File: config.mk
export PLATFORM = asap7
export DESIGN_NAME = periph_bridge
export DESIGN_NICKNAME = d
export VERILOG_FILES = /design/src/rtl/periph_bridge.sv
export SDC_FILE = /design/constraint.sdc
export NUM_CORES = 1
export LEC_CHECK = 0
export ABC_AREA = 0
export BUFFER_PORTS_ARGS = -buffer_cell BUFx2_ASAP7_75t_R
export CORE_ASPECT_RATIO = 1.2
export CORE_MARGIN = 1.2
export CORE_UTILIZATION = 46
export CORNER = TC
export DETAILED_ROUTE_END_ITERATION = 7
export PLACE_DENSITY = 0.78
export RECOVER_POWER = 25
export SYNTH_ARGS = -nofsm -noshare
export SYNTH_HDL_FRONTEND = slang
export SYNTH_SLANG_ARGS = --single-unit
export TNS_END_PERCENT = 100
File: constraint.sdc
# times in ps, capacitances in fF
create_clock -name clk -period 300 [get_ports clk]
set_input_delay 15 -clock clk [delete_from_list [all_inputs] [get_ports clk]]
set_output_delay 15 -clock clk [all_outputs]
set_load 10 [all_outputs]
File: src/rtl/periph_bridge.sv
// periph_bridge
//   Bridges CPU load/store requests onto the shared memory-mapped peripheral bus.
//   Each accepted request is decoded against a table of address windows. It is then
//   driven on the peripheral bus for one cycle, with the write strobe gated to the
//   selected slot. Optional settle cycles follow. The selected slot's response is then
//   registered and held until the CPU accepts it.
// Ports
//   clk, aresetn                     clock, asynchronous active-low reset
//   i_cpu_req_*/o_cpu_req_ready      CPU request channel (valid/ready)
//   o_cpu_res_*/i_cpu_res_ready      CPU response channel (valid/ready)
//   o_per_req_*                      shared peripheral request bus (per-slot write strobe)
//   i_per_res_rd_data/i_per_res_code packed per-slot responses, slot i at index i
module periph_bridge #(
  parameter int ADDR_W      = 32,
  parameter int WORD_W      = 32,
  parameter int MEM_COUNT_W = 2,
  parameter int MEM_CODE_W  = 2,
  parameter int NUM_PERIPH  = 2,
  parameter logic [NUM_PERIPH*ADDR_W-1:0] PERIPH_BASE = {ADDR_W'(16), ADDR_W'(0)},
  parameter logic [NUM_PERIPH*ADDR_W-1:0] PERIPH_SIZE = {ADDR_W'(4), ADDR_W'(5)},
  parameter int WAIT_CYCLES = 0,
  parameter logic [MEM_CODE_W-1:0] ERR_CODE = MEM_CODE_W'(1)
) (
  input  logic                         clk,
  input  logic                         aresetn,
  input  logic                         i_cpu_req_valid,
  output logic                         o_cpu_req_ready,
  input  logic [ADDR_W-1:0]            i_cpu_req_addr,
  input  logic [WORD_W-1:0]            i_cpu_req_wr_data,
  input  logic                         i_cpu_req_wr_en,
  input  logic [MEM_COUNT_W-1:0]       i_cpu_req_count,
  output logic                         o_cpu_res_valid,
  input  logic                         i_cpu_res_ready,
  output logic [WORD_W-1:0]            o_cpu_res_rd_data,
  output logic [MEM_CODE_W-1:0]        o_cpu_res_code,
  output logic [ADDR_W-1:0]            o_per_req_addr,
  output logic [WORD_W-1:0]            o_per_req_wr_data,
  output logic [NUM_PERIPH-1:0]        o_per_req_wr_en,
  output logic [MEM_COUNT_W-1:0]       o_per_req_count,
  input  logic [NUM_PERIPH*WORD_W-1:0] i_per_res_rd_data,
  input  logic [NUM_PERIPH*MEM_CODE_W-1:0] i_per_res_code
);

  localparam int SEL_W = (NUM_PERIPH > 1) ? $clog2(NUM_PERIPH) : 1;
  // Settle counter reload: SETTLE lasts exactly WAIT_CYCLES cycles, counting down to zero.
  localparam logic [3:0] WAIT_LAST = (WAIT_CYCLES > 0) ? 4'(WAIT_CYCLES - 1) : 4'd0;

  typedef enum logic [1:0] {
    ST_IDLE   = 2'd0,
    ST_ISSUE  = 2'd1,
    ST_SETTLE = 2'd2,
    ST_RESP   = 2'd3
  } state_t;

  state_t                  state_r;
  logic [ADDR_W-1:0]       per_addr_r;
  logic [WORD_W-1:0]       per_wr_data_r;
  logic [NUM_PERIPH-1:0]   per_wr_en_r;
  logic [MEM_COUNT_W-1:0]  per_count_r;
  logic [SEL_W-1:0]        sel_r;
  logic                    hit_r;
  logic [3:0]              wait_cnt_r;
  logic                    res_valid_r;
  logic [WORD_W-1:0]       res_rd_data_r;
  logic [MEM_CODE_W-1:0]   res_code_r;

  logic                    hit_s;
  logic [SEL_W-1:0]        sel_s;
  logic [NUM_PERIPH-1:0]   wr_strobe_s;
  logic [WORD_W-1:0]       rsp_data_s;
  logic [MEM_CODE_W-1:0]   rsp_code_s;

  // Address decode of the incoming request; scanning from the top lets the lowest index win.
  always_comb begin
    logic [ADDR_W-1:0] base_v;
    logic [ADDR_W-1:0] size_v;
    hit_s  = 1'b0;
    sel_s  = '0;
    base_v = '0;
    size_v = '0;
    for (int i = NUM_PERIPH - 1; i >= 0; i--) begin
      base_v = PERIPH_BASE[i*ADDR_W +: ADDR_W];
      size_v = PERIPH_SIZE[i*ADDR_W +: ADDR_W];
      // The lower-bound test first guarantees the subtraction cannot wrap.
      if ((i_cpu_req_addr >= base_v) && ((i_cpu_req_addr - base_v) < size_v)) begin
        hit_s = 1'b1;
        sel_s = SEL_W'(i);
      end else begin
        hit_s = hit_s;
      end
    end
  end

  // Write strobe for the decoded slot; an unmapped request produces no strobe.
  always_comb begin
    wr_strobe_s = '0;
    if (hit_s) begin
      wr_strobe_s[sel_s] = i_cpu_req_wr_en;
    end else begin
      wr_strobe_s = '0;
    end
  end

  // Response mux for the captured slot; unmapped requests answer with zero data and ERR_CODE.
  always_comb begin
    rsp_data_s = '0;
    rsp_code_s = ERR_CODE;
    for (int i = 0; i < NUM_PERIPH; i++) begin
      if (hit_r && (sel_r == SEL_W'(i))) begin
        rsp_data_s = i_per_res_rd_data[i*WORD_W +: WORD_W];
        rsp_code_s = i_per_res_code[i*MEM_CODE_W +: MEM_CODE_W];
      end else begin
        rsp_data_s = rsp_data_s;
      end
    end
  end

  // Transaction FSM; every bus and response output comes straight from these registers.
  always_ff @(posedge clk or negedge aresetn) begin
    if (!aresetn) begin
      state_r       <= ST_IDLE;
      per_addr_r    <= '0;
      per_wr_data_r <= '0;
      per_wr_en_r   <= '0;
      per_count_r   <= '0;
      sel_r         <= '0;
      hit_r         <= 1'b0;
      wait_cnt_r    <= 4'd0;
      res_valid_r   <= 1'b0;
      res_rd_data_r <= '0;
      res_code_r    <= '0;
    end else begin
      case (state_r)
        ST_IDLE: begin
          if (i_cpu_req_valid) begin
            per_addr_r    <= i_cpu_req_addr;
            per_wr_data_r <= i_cpu_req_wr_data;
            per_wr_en_r   <= wr_strobe_s;
            per_count_r   <= i_cpu_req_count;
            sel_r         <= sel_s;
            hit_r         <= hit_s;
            state_r       <= ST_ISSUE;
          end else begin
            per_wr_en_r <= '0;
          end
        end
        ST_ISSUE: begin
          // The strobe lives only in ISSUE, so it can never repeat under backpressure.
          per_wr_en_r <= '0;
          if (WAIT_CYCLES == 0) begin
            res_valid_r   <= 1'b1;
            res_rd_data_r <= rsp_data_s;
            res_code_r    <= rsp_code_s;
            state_r       <= ST_RESP;
          end else begin
            wait_cnt_r <= WAIT_LAST;
            state_r    <= ST_SETTLE;
          end
        end
        ST_SETTLE: begin
          if (wait_cnt_r == 4'd0) begin
            res_valid_r   <= 1'b1;
            res_rd_data_r <= rsp_data_s;
            res_code_r    <= rsp_code_s;
            state_r       <= ST_RESP;
          end else begin
            wait_cnt_r <= wait_cnt_r - 4'd1;
          end
        end
        ST_RESP: begin
          if (i_cpu_res_ready) begin
            res_valid_r <= 1'b0;
            state_r     <= ST_IDLE;
          end else begin
            res_valid_r <= 1'b1;
          end
        end
        default: begin
          state_r     <= ST_IDLE;
          per_wr_en_r <= '0;
          res_valid_r <= 1'b0;
        end
      endcase
    end
  end

  assign o_cpu_req_ready   = (state_r == ST_IDLE);
  assign o_cpu_res_valid   = res_valid_r;
  assign o_cpu_res_rd_data = res_rd_data_r;
  assign o_cpu_res_code    = res_code_r;
  assign o_per_req_addr    = per_addr_r;
  assign o_per_req_wr_data = per_wr_data_r;
  assign o_per_req_wr_en   = per_wr_en_r;
  assign o_per_req_count   = per_count_r;

endmodule

==> impl_metrics.csv, run 1 <==
group,metric,value,unit
synthesis,synth.avg_cell_area,0.135,um2
clock_tree,cts_tree,"done",
power_and_ir_drop,cellPowerDensity,20800,nW/um2
floorplan,die_h,17.1,um
global_route,grt_pass1_vias,7202,
min_path,hold_path.class,"primary input to flip-flop",
sta,hold_ws,3.34,ps
clock_tree,clk_pin_slew,35,ps
detailed_routing,avgViaCountPerCell,6.08,
clock_tree,root_buffer,"BUFx4",
detailed_routing,antenna_left,0,
synthesis,async_flop_share,1.00,
clock_tree,clk_latency,69,ps
sta,worstMarginPinSlew,190,ps
synthesis,mappedNetlistArea,82.5,um2
synthesis,yosys_warnings,1,
sta,setup_viol,22,
detailed_routing,routed-via-count,7564,
synthesis,ys_seq_elements,111,
global_route,grt_first_pass_wirelength,3550,um
floorplan,coreArea,174,um2
clock_tree,htree_levels,3,
clock_tree,cts_buffers,9,
synthesis,ys_seq_area_frac,0.510,
critical_path,cp_max_fo,68,
place,gp_congestion,0.550,
global_route,grt_overflow,0,
place,io_buffers,242,
sta,drv_slew,0,
floorplan,rows,53,
critical_path,cp_cell_sequence,"NAND2x1 > INVx2 > NAND2x1 > BUFx10 > AO21x1",
place,hpwlAfterDp,1550,um
global_route,grt_use_total,0.110,
critical_path,r2r_cells,5,
critical_path,cp_data_required_time,350,ps
detailed_routing,drc,0,
detailed_routing,routed_wl,2280,um
clock_tree,post_cts_resized,0,
run_status,violations,"negative setup slack",
floorplan,boundaryPins,243,
min_path,worstHoldEndpoint,"o_per_req_addr[28]",
synthesis,yosysTopAreaCell,"DFFASRHQNx1",
cells_and_area,layout-drive-gt1-share,0.509,
critical_path,cp_common_cell,"NAND2x1",
sta,rsz0062_at_grt,"false",
synthesis,yosys.area.top_type_share,0.510,
sta,fin_setup_tns,-72.2,ps
cells_and_area,area.growth.synth_to_final,48.6,%
critical_path,critical_path.endpoint_type,"flip-flop",
critical_path,start_kind,"flip-flop",
detailed_routing,first_pass_iters,4,
clock_tree,clk_path_buf_depth,2,
sta,max_freq,3260,MHz
critical_path,crit_slowest_cell,"DFFASRHQNx1",
sta,final-hold-violation-count,0,
run,cap_violations,0,
cells_and_area,final_util,0.705,
critical_path,critical_path_arrival,356,ps
place,dp_slack,-21.9,ps
synthesis,yosysUniqueCellTypes,30,
critical_path,slowest_delay,96,ps
power_and_ir_drop,p_total,2.55,mW
sta,finClkSkew,5.95,ps
cells_and_area,n_antenna_cell,0,
critical_path,critPathKind,"flip-flop to flip-flop",
critical_path,reg2reg_from,"state_r[1]",
clock_tree,cts_sinks,111,
cells_and_area,design_area,123,um2
sta,fin_crit,307,ps
synthesis,synth_ff_type,"DFFASRHQNx1",
synthesis,synth_area_leaders,"DFFASRHQNx1, AO21x1, AND2x2",
detailed_routing,post_drt_wl_per_cell,1.83,um
power_and_ir_drop,leakage,89.8,nW
floorplan,die_w,14.6,um
global_route,grt_max_degree,70,
cells_and_area,final_nets,1272,
floorplan,die_area,250,um2
cells_and_area,final_cells,1244,
run_status,status,"finished, violations left",
critical_path,critPathBufInv,2,
critical_path,regToRegSetupSlack,-7,ps
synthesis,synthCells,613,
critical_path,worstReg2RegEnd,"o_per_req_wr_data[1]",
place,placed_area,108,um2
sta,fin_crit_sh,1.02,
cells_and_area,final_cell_mix,"BUFx2, AO21x1, INVx1",
cells_and_area,final_common_cell,"BUFx2",
floorplan,initial_core_util,0.474,
min_path,min_delay_path_depth,4,
power_and_ir_drop,ir_drop,6.94,mV
sta,fin_ws,-6.52,ps
place,dp.cells,1064,
detailed_routing,drtIter0Drc,244,
min_path,hold_start,"i_cpu_req_addr[28]",
critical_path,path_delay_family,"flip-flops",
sta,slew_headroom,0.408,
-- flip-flops by register name (all words and copies together), names as in the netlist, 2 cells and up --
signal and flops:
o_cpu_res_rd_data 32, o_per_req_addr 32, o_per_req_wr_data 32, wait_cnt_r 4
o_cpu_res_code 2, o_per_req_count 2, o_per_req_wr_en 2, state_r 2
-- tightest hold or removal path, cell delays in order --
cell and delay [ps]:
BUFx2 15, BUFx2 22, AND2x2 22, AO21x1 18
-- routing by layer --
layer	global-route usage	wire (um)
M6	0	0
M3	0.226	1080
M4	0.0450	346
M2	0.234	734
M5	0.0332	116
M7	0	0
-- worst max path at each step --
stage | start | endpoint | slack [ps] | depth (start not counted)
3_5_place_dp | i_cpu_req_addr[6] | o_per_req_wr_en[1] | -22 | 7
5_1_grt | state_r[1] | o_per_req_wr_data[11] | 5 | 5
2_1_floorplan | i_cpu_req_addr[6] | o_per_req_wr_en[1] | 1 | 6
4_1_cts | state_r[1] | o_cpu_res_code[0] | 18 | 5
6_report | state_r[1] | o_per_req_wr_data[1] | -7 | 5
3_3_place_gp | i_cpu_req_addr[6] | o_per_req_wr_en[1] | -21 | 7
-- report_power, final --
part,switching [mW],internal (mW),leakage (nW)
clock,0.169,0.0742,2.22
combinational,1.08,0.511,69.3
sequential,0.0609,0.646,18.2
total,1.31,1.23,89.8
-- area by class of cell --
cell class | instances | area (um2)
Timing Repair Buffer | 430 | 32.0
Tie cell | 111 | 4.86
Inverter | 117 | 5.13
Multi-Input combinational cell | 353 | 32.9
Fill cell | 839 | 51.3
Clock inverter | 7 | 1.63
Tap cell | 106 | 3.09
Clock buffer | 9 | 0.919
Sequential cell | 111 | 42.1
-- what timing repair did --
| action | 4_1_cts | 5_1_grt |
|---|---|---|
| setup buffers | 0 | 0 |
| hold buffers | 161 | 3 |
| endpoints found under the hold margin | 135 | 3 |
-- logic make-up (layout without fill, tap and decap cells) --
family          Yosys count  count (layout)  synth area share
compound gates          156             156             0.179
xor+xnor                  3               3           0.00583
buf+inv                 148             563            0.0903
flops                   111             111             0.510
other cells               1             111          0.000530
simple gates            194             194             0.214
-- synthesized netlist by cell type, drive strengths merged, types with 4 or more instances --
cell type	n
AO21	134
INV	117
DFFASRHQN	111
AND2	103
AND3	34
BUF	31
OR4	15
OR2	11
OR5	11
OA21	8
OR3	8
NAND2	5
NOR2	4
No activity file was read; power rests on OpenSTA's default activity.
==> run 2: changes to the inputs <==
--- a/config.mk
+++ b/config.mk
@@ -7,13 +7,14 @@
 export LEC_CHECK = 0
 export ABC_AREA = 0
 export BUFFER_PORTS_ARGS = -buffer_cell BUFx2_ASAP7_75t_R
-export CORE_ASPECT_RATIO = 1.2
-export CORE_MARGIN = 1.2
+export CORE_ASPECT_RATIO = 1.25
+export CORE_MARGIN = 1
 export CORE_UTILIZATION = 46
 export CORNER = TC
 export DETAILED_ROUTE_END_ITERATION = 7
 export PLACE_DENSITY = 0.78
 export RECOVER_POWER = 25
+export SLEW_MARGIN = 20
 export SYNTH_ARGS = -nofsm -noshare
 export SYNTH_HDL_FRONTEND = slang
 export SYNTH_SLANG_ARGS = --single-unit
==> impl_metrics.csv, run 2 (synthesized netlist as in run 1, its figures left out) <==
group,metric,value,unit
critical_path,crit_end,"o_per_req_wr_data[20]",
floorplan,rows,55,
place,placed_area,108,um2
cells_and_area,final_nets,1276,
detailed_routing,routed-via-count,7644,
floorplan,die_h,17.0,um
sta,drv_slew,0,
detailed_routing,wl_m2,737,um
detailed_routing,drtIter0Drc,224,
global_route,grt_max_degree,70,
sta,max_freq,3500,MHz
clock_tree,post_cts.repair.setup_buffers,0,
cells_and_area,final_cells,1252,
floorplan,die_w,14.0,um
sta,fin_crit,285,ps
detailed_routing,wl_m3,1130,um
cells_and_area,area.growth.synth_to_final,49.3,%
global_route,grt_use_total,0.114,
detailed_routing,wl_m4,267,um
clock_tree,clk_pin_slew,38,ps
place,io_buffers,242,
sta,fin_crit_sh,0.951,
clock_tree,cts_buffers,9,
clock_tree,clk_path_buf_depth,2,
run_status,status,"finished clean",
place,gp_congestion,0.566,
place,hpwlAfterDp,1500,um
critical_path,worstReg2RegEnd,"o_per_req_wr_data[20]",
power_and_ir_drop,cellPowerDensity,20800,nW/um2
min_path,hold_path.class,"primary input to flip-flop",
power_and_ir_drop,leakage,90.2,nW
clock_tree,postCtsHoldBufs,166,
cells_and_area,layout-drive-gt1-share,0.511,
clock_tree,post_cts_resized,0,
clock_tree,root_buffer,"BUFx4",
clock_tree,cts_sinks,111,
sta,rsz0062_at_grt,"false",
floorplan,die_area,237,um2
cells_and_area,final_common_cell,"BUFx2",
critical_path,cp_data_required_time,351,ps
critical_path,r2r_cells,4,
critical_path,critical_path_arrival,336,ps
floorplan,coreArea,177,um2
cells_and_area,final_cell_mix,"BUFx2, AO21x1, INVx1",
sta,worstMarginPinSlew,197,ps
clock_tree,htree_levels,3,
cells_and_area,n_antenna_cell,0,
sta,finClkSkew,5.75,ps
place,dp.cells,1067,
critical_path,start_kind,"flip-flop",
detailed_routing,post_drt_wl_per_cell,1.79,um
critical_path,regToRegSetupSlack,15,ps
critical_path,cp_max_fo,69,
detailed_routing,routed_wl,2250,um
sta,setup_viol,0,
place,dp_slack,-22.6,ps
sta,slew_headroom,0.385,
sta,final-hold-violation-count,0,
sta,fin_setup_tns,0,ps
critical_path,critical_path.endpoint_type,"flip-flop",
global_route,grt_pass1_vias,7246,
detailed_routing,highest_layer,"M5",
floorplan,boundaryPins,243,
sta,hold_ws,4.11,ps
critical_path,reg2reg_from,"state_r[1]",
clock_tree,cts_tree,"done",
critical_path,cp-startpoint,"state_r[1]",
global_route,grt_first_pass_wirelength,3480,um
run,cap_violations,0,
critical_path,critPathKind,"flip-flop to flip-flop",
sta,fin_ws,14.6,ps
power_and_ir_drop,ir_drop,5.89,mV
detailed_routing,antenna_left,0,
clock_tree,clk_latency,69,ps
detailed_routing,first_pass_iters,4,
cells_and_area,design_area,123,um2
global_route,grt_overflow,0,
power_and_ir_drop,p_total,2.56,mW
detailed_routing,avgViaCountPerCell,6.11,
cells_and_area,final_util,0.695,
floorplan,initial_core_util,0.465,
detailed_routing,drc,0,
==> run 2: cell types whose count changed in the layout (fill, tap and decap cells not counted), sizes merged <==
cell / previous run / this run
BUF: 439 / 443
==> run 2: layout make-up <==
class / count / area [um2]
clock buffers: 9 / 0.919
repair buffers: 434 / 32.3
tie cells: 111 / 4.86
well taps: 110 / 3.21
clock inverters: 7 / 1.72
inverters: 117 / 5.13
fillers: 845 / 54.1
flip-flops and latches: 111 / 42.1
multi-input cells: 353 / 32.9
==> run 2: how the worst min path moves through the flow <==
stage	from	to	slack (ps)	cells past startpoint
6_report	i_per_res_rd_data[25]	o_cpu_res_rd_data[25]	4	5
4_1_cts	i_cpu_req_addr[27]	o_per_req_addr[27]	0.3	4
3_3_place_gp	aresetn	o_cpu_res_rd_data[25]	32	1
5_1_grt	i_per_res_rd_data[25]	o_cpu_res_rd_data[25]	0.2	5
3_5_place_dp	aresetn	o_cpu_res_rd_data[25]	33	1
2_1_floorplan	aresetn	hit_r	-6	0
==> run 2: power breakdown <==
group | leakage [nW] | switching, mW | internal (mW) | total (mW)
clock | 2.38 | 0.175 | 0.0765 | 0.252
combinational | 69.6 | 1.08 | 0.519 | 1.60
sequential | 18.2 | 0.0630 | 0.645 | 0.708
==> run 2: per-layer routing <==
layer	GRT usage	up-vias
M7	0	-
M2	0.238	4034
M3	0.243	574
M4	0.0353	127
M1	-	2909
M6	0	0
M5	0.0387	0
==> run 2: worst max-delay path: stages (launching register included) <==
cell and delay [ps]:
DFFASRHQNx1 96, AND3x1 41, BUFx6f 33, AND2x2 41
AO21x1 16
==> run 3: changes to the inputs <==
--- a/config.mk
+++ b/config.mk
@@ -12,8 +12,10 @@
 export CORE_UTILIZATION = 46
 export CORNER = TC
 export DETAILED_ROUTE_END_ITERATION = 7
+export MAX_ROUTING_LAYER = M5
 export PLACE_DENSITY = 0.78
 export RECOVER_POWER = 25
+export SKIP_LAST_GASP = 1
 export SLEW_MARGIN = 20
 export SYNTH_ARGS = -nofsm -noshare
 export SYNTH_HDL_FRONTEND = slang
==> constraint.sdc (replaced) <==
# times in ps, capacitances in fF
create_clock -name clk -period 300 [get_ports clk]
set_input_delay 30 -clock clk [delete_from_list [all_inputs] [get_ports clk]]
set_output_delay 30 -clock clk [all_outputs]
set_load 10 [all_outputs]
==> impl_metrics.csv, run 3 (synthesized netlist as in run 1, its figures left out) <==
group,metric,value,unit
global_route,grt_max_degree,70,
sta,worstMarginPinSlew,203,ps
critical_path,cp_max_fo,34,
cells_and_area,final_common_cell,"BUFx2",
critical_path,slowest_delay,79,ps
detailed_routing,first_pass_iters,4,
detailed_routing,routed-via-count,7094,
clock_tree,post_cts.repair.setup_buffers,0,
critical_path,critical_path.endpoint_type,"flip-flop",
power_and_ir_drop,p_sw_frac,0.518,
critical_path,critPathBufInv,1,
critical_path,critical_path_arrival,336,ps
critical_path,path_delay_family,"simple AND/OR/NAND/NOR gates",
critical_path,regToRegSetupSlack,15,ps
clock_tree,clk_path_buf_depth,2,
sta,max_freq,3510,MHz
sta,setup_viol,0,
run_status,status,"finished clean",
clock_tree,cts_tree,"done",
floorplan,die_area,237,um2
sta,slew_headroom,0.367,
place,gp_congestion,0.620,
clock_tree,root_buffer,"BUFx4",
global_route,grt_use_total,0.139,
global_route,grt_pass1_vias,6764,
min_path,hold_start,"i_cpu_req_wr_data[29]",
detailed_routing,drtIter0Drc,187,
clock_tree,clk_pin_slew,42,ps
floorplan,rows,55,
min_path,worstHoldEndpoint,"o_per_req_wr_data[29]",
detailed_routing,post_drt_wl_per_cell,1.80,um
min_path,min_delay_path_depth,4,
run,cap_violations,0,
critical_path,r2r_cells,6,
global_route,grt_overflow,0,
cells_and_area,final_nets,1183,
floorplan,boundaryPins,243,
sta,finClkSkew,7.80,ps
detailed_routing,drc,0,
floorplan,initial_core_util,0.465,
sta,fin_setup_tns,0,ps
clock_tree,clk_latency,71,ps
detailed_routing,routed_wl,2080,um
place,dp.cells,1076,
place,io_buffers,242,
global_route,use_m4,0.0366,
floorplan,coreArea,177,um2
sta,fin_crit,285,ps
detailed_routing,avgViaCountPerCell,6.12,
critical_path,reg2reg_from,"wait_cnt_r[2]",
sta,final-hold-violation-count,0,
critical_path,crit_slowest_cell,"DFFASRHQNx1",
clock_tree,cts_sinks,111,
cells_and_area,final_cells,1159,
critical_path,cp_cell_sequence,"AND4x1 > OR3x1 > AND2x2 > BUFx6f > AND3x1 > AO21x1",
sta,fin_crit_sh,0.949,
min_path,hold_path.class,"primary input to flip-flop",
place,hpwlAfterDp,1540,um
clock_tree,htree_levels,3,
floorplan,die_h,17.0,um
floorplan,die_w,14.0,um
global_route,grt_first_pass_wirelength,3250,um
power_and_ir_drop,p_seq_frac,0.278,
global_route,use_m2,0.237,
power_and_ir_drop,ir_drop,6.97,mV
critical_path,start_kind,"flip-flop",
sta,drv_slew,0,
sta,rsz0062_at_grt,"false",
sta,fin_ws,15.2,ps
cells_and_area,n_antenna_cell,0,
global_route,gr-usage-m3,0.208,
power_and_ir_drop,power.switching,1.31,mW
global_route,grt-busiest-layer,"M2",
critical_path,worstReg2RegEnd,"o_cpu_res_rd_data[27]",
detailed_routing,antenna_left,0,
power_and_ir_drop,leakage,84.3,nW
cells_and_area,final_cell_mix,"BUFx2, AO21x1, INVx1",
critical_path,cp_data_required_time,351,ps
clock_tree,cts_buffers,9,
critical_path,critPathKind,"flip-flop to flip-flop",
place,dp_slack,-32.7,ps
power_and_ir_drop,internal_power,1.22,mW
power_and_ir_drop,p_comb_frac,0.623,
cells_and_area,area.growth.synth_to_final,41.1,%
power_and_ir_drop,cellPowerDensity,21700,nW/um2
cells_and_area,layout-drive-gt1-share,0.467,
clock_tree,post_cts_resized,0,
power_and_ir_drop,pwr-share-clk,0.099,
run 3: worst min-delay path: cells and delay by family:
family          cells  cell delay [ps]
compound gates      1               17
buf+inv             2               32
simple gates        1               19
run 3: repair_timing:
action / in CTS / in global routing
hold buffers: 63 / 4
endpoints found under the setup margin: 0 / 0
endpoints found under the hold margin: 88 / 4
run 3: power groups by stage:
stage	Combinational (mW)	Clock (mW)	Sequential, mW
CTS	1.58	0.254	0.704
finish	1.57	0.250	0.704
floorplan	1.25	0	0.710
global placement	1.55	0	0.715
global route	1.63	0.266	0.712
detailed placement	1.56	0	0.719
run 3: metal layers:
layer  up-vias  wire length, um
M7           -                0
M6           0                0
M5           0              136
M4         124              238
M3         519              956
M2        3728              751
M1        2723                -
run 3: area by class of cell:
cell class | count | area, um2
fill | 980 | 60.8
sequential | 111 | 42.1
multi-input combinational | 353 | 32.9
timing repair buffer | 341 | 25.6
inverter | 117 | 5.13
tie | 111 | 4.86
tap | 110 | 3.21
clock inverter | 7 | 1.72
clock buffer | 9 | 0.919
run 3: worst max-delay path by stage:
stage               cells past startpoint         startpoint  slack [ps]               endpoint
floorplan                               6  i_cpu_req_addr[9]          -8     o_per_req_wr_en[1]
global placement                        7  i_cpu_req_addr[9]         -31     o_per_req_wr_en[1]
detailed placement                      7  i_cpu_req_addr[9]         -33     o_per_req_wr_en[1]
CTS                                     6      wait_cnt_r[2]          19      o_cpu_res_code[0]
global route                            6      wait_cnt_r[2]           6  o_cpu_res_rd_data[27]
finish                                  6      wait_cnt_r[2]          15  o_cpu_res_rd_data[27]
run 3: stage by stage:
step           cell area [um2]  hold WS (ps)  utilization  power (mW)
2_1_floorplan             87.3          8.84            -        1.96
3_3_place_gp               109          47.9        0.615        2.27
3_5_place_dp               109          47.9        0.615        2.28
4_1_cts                    116          1.95        0.656        2.54
5_1_grt                    116         0.377        0.657        2.60
6_report                   116          1.98        0.657        2.53
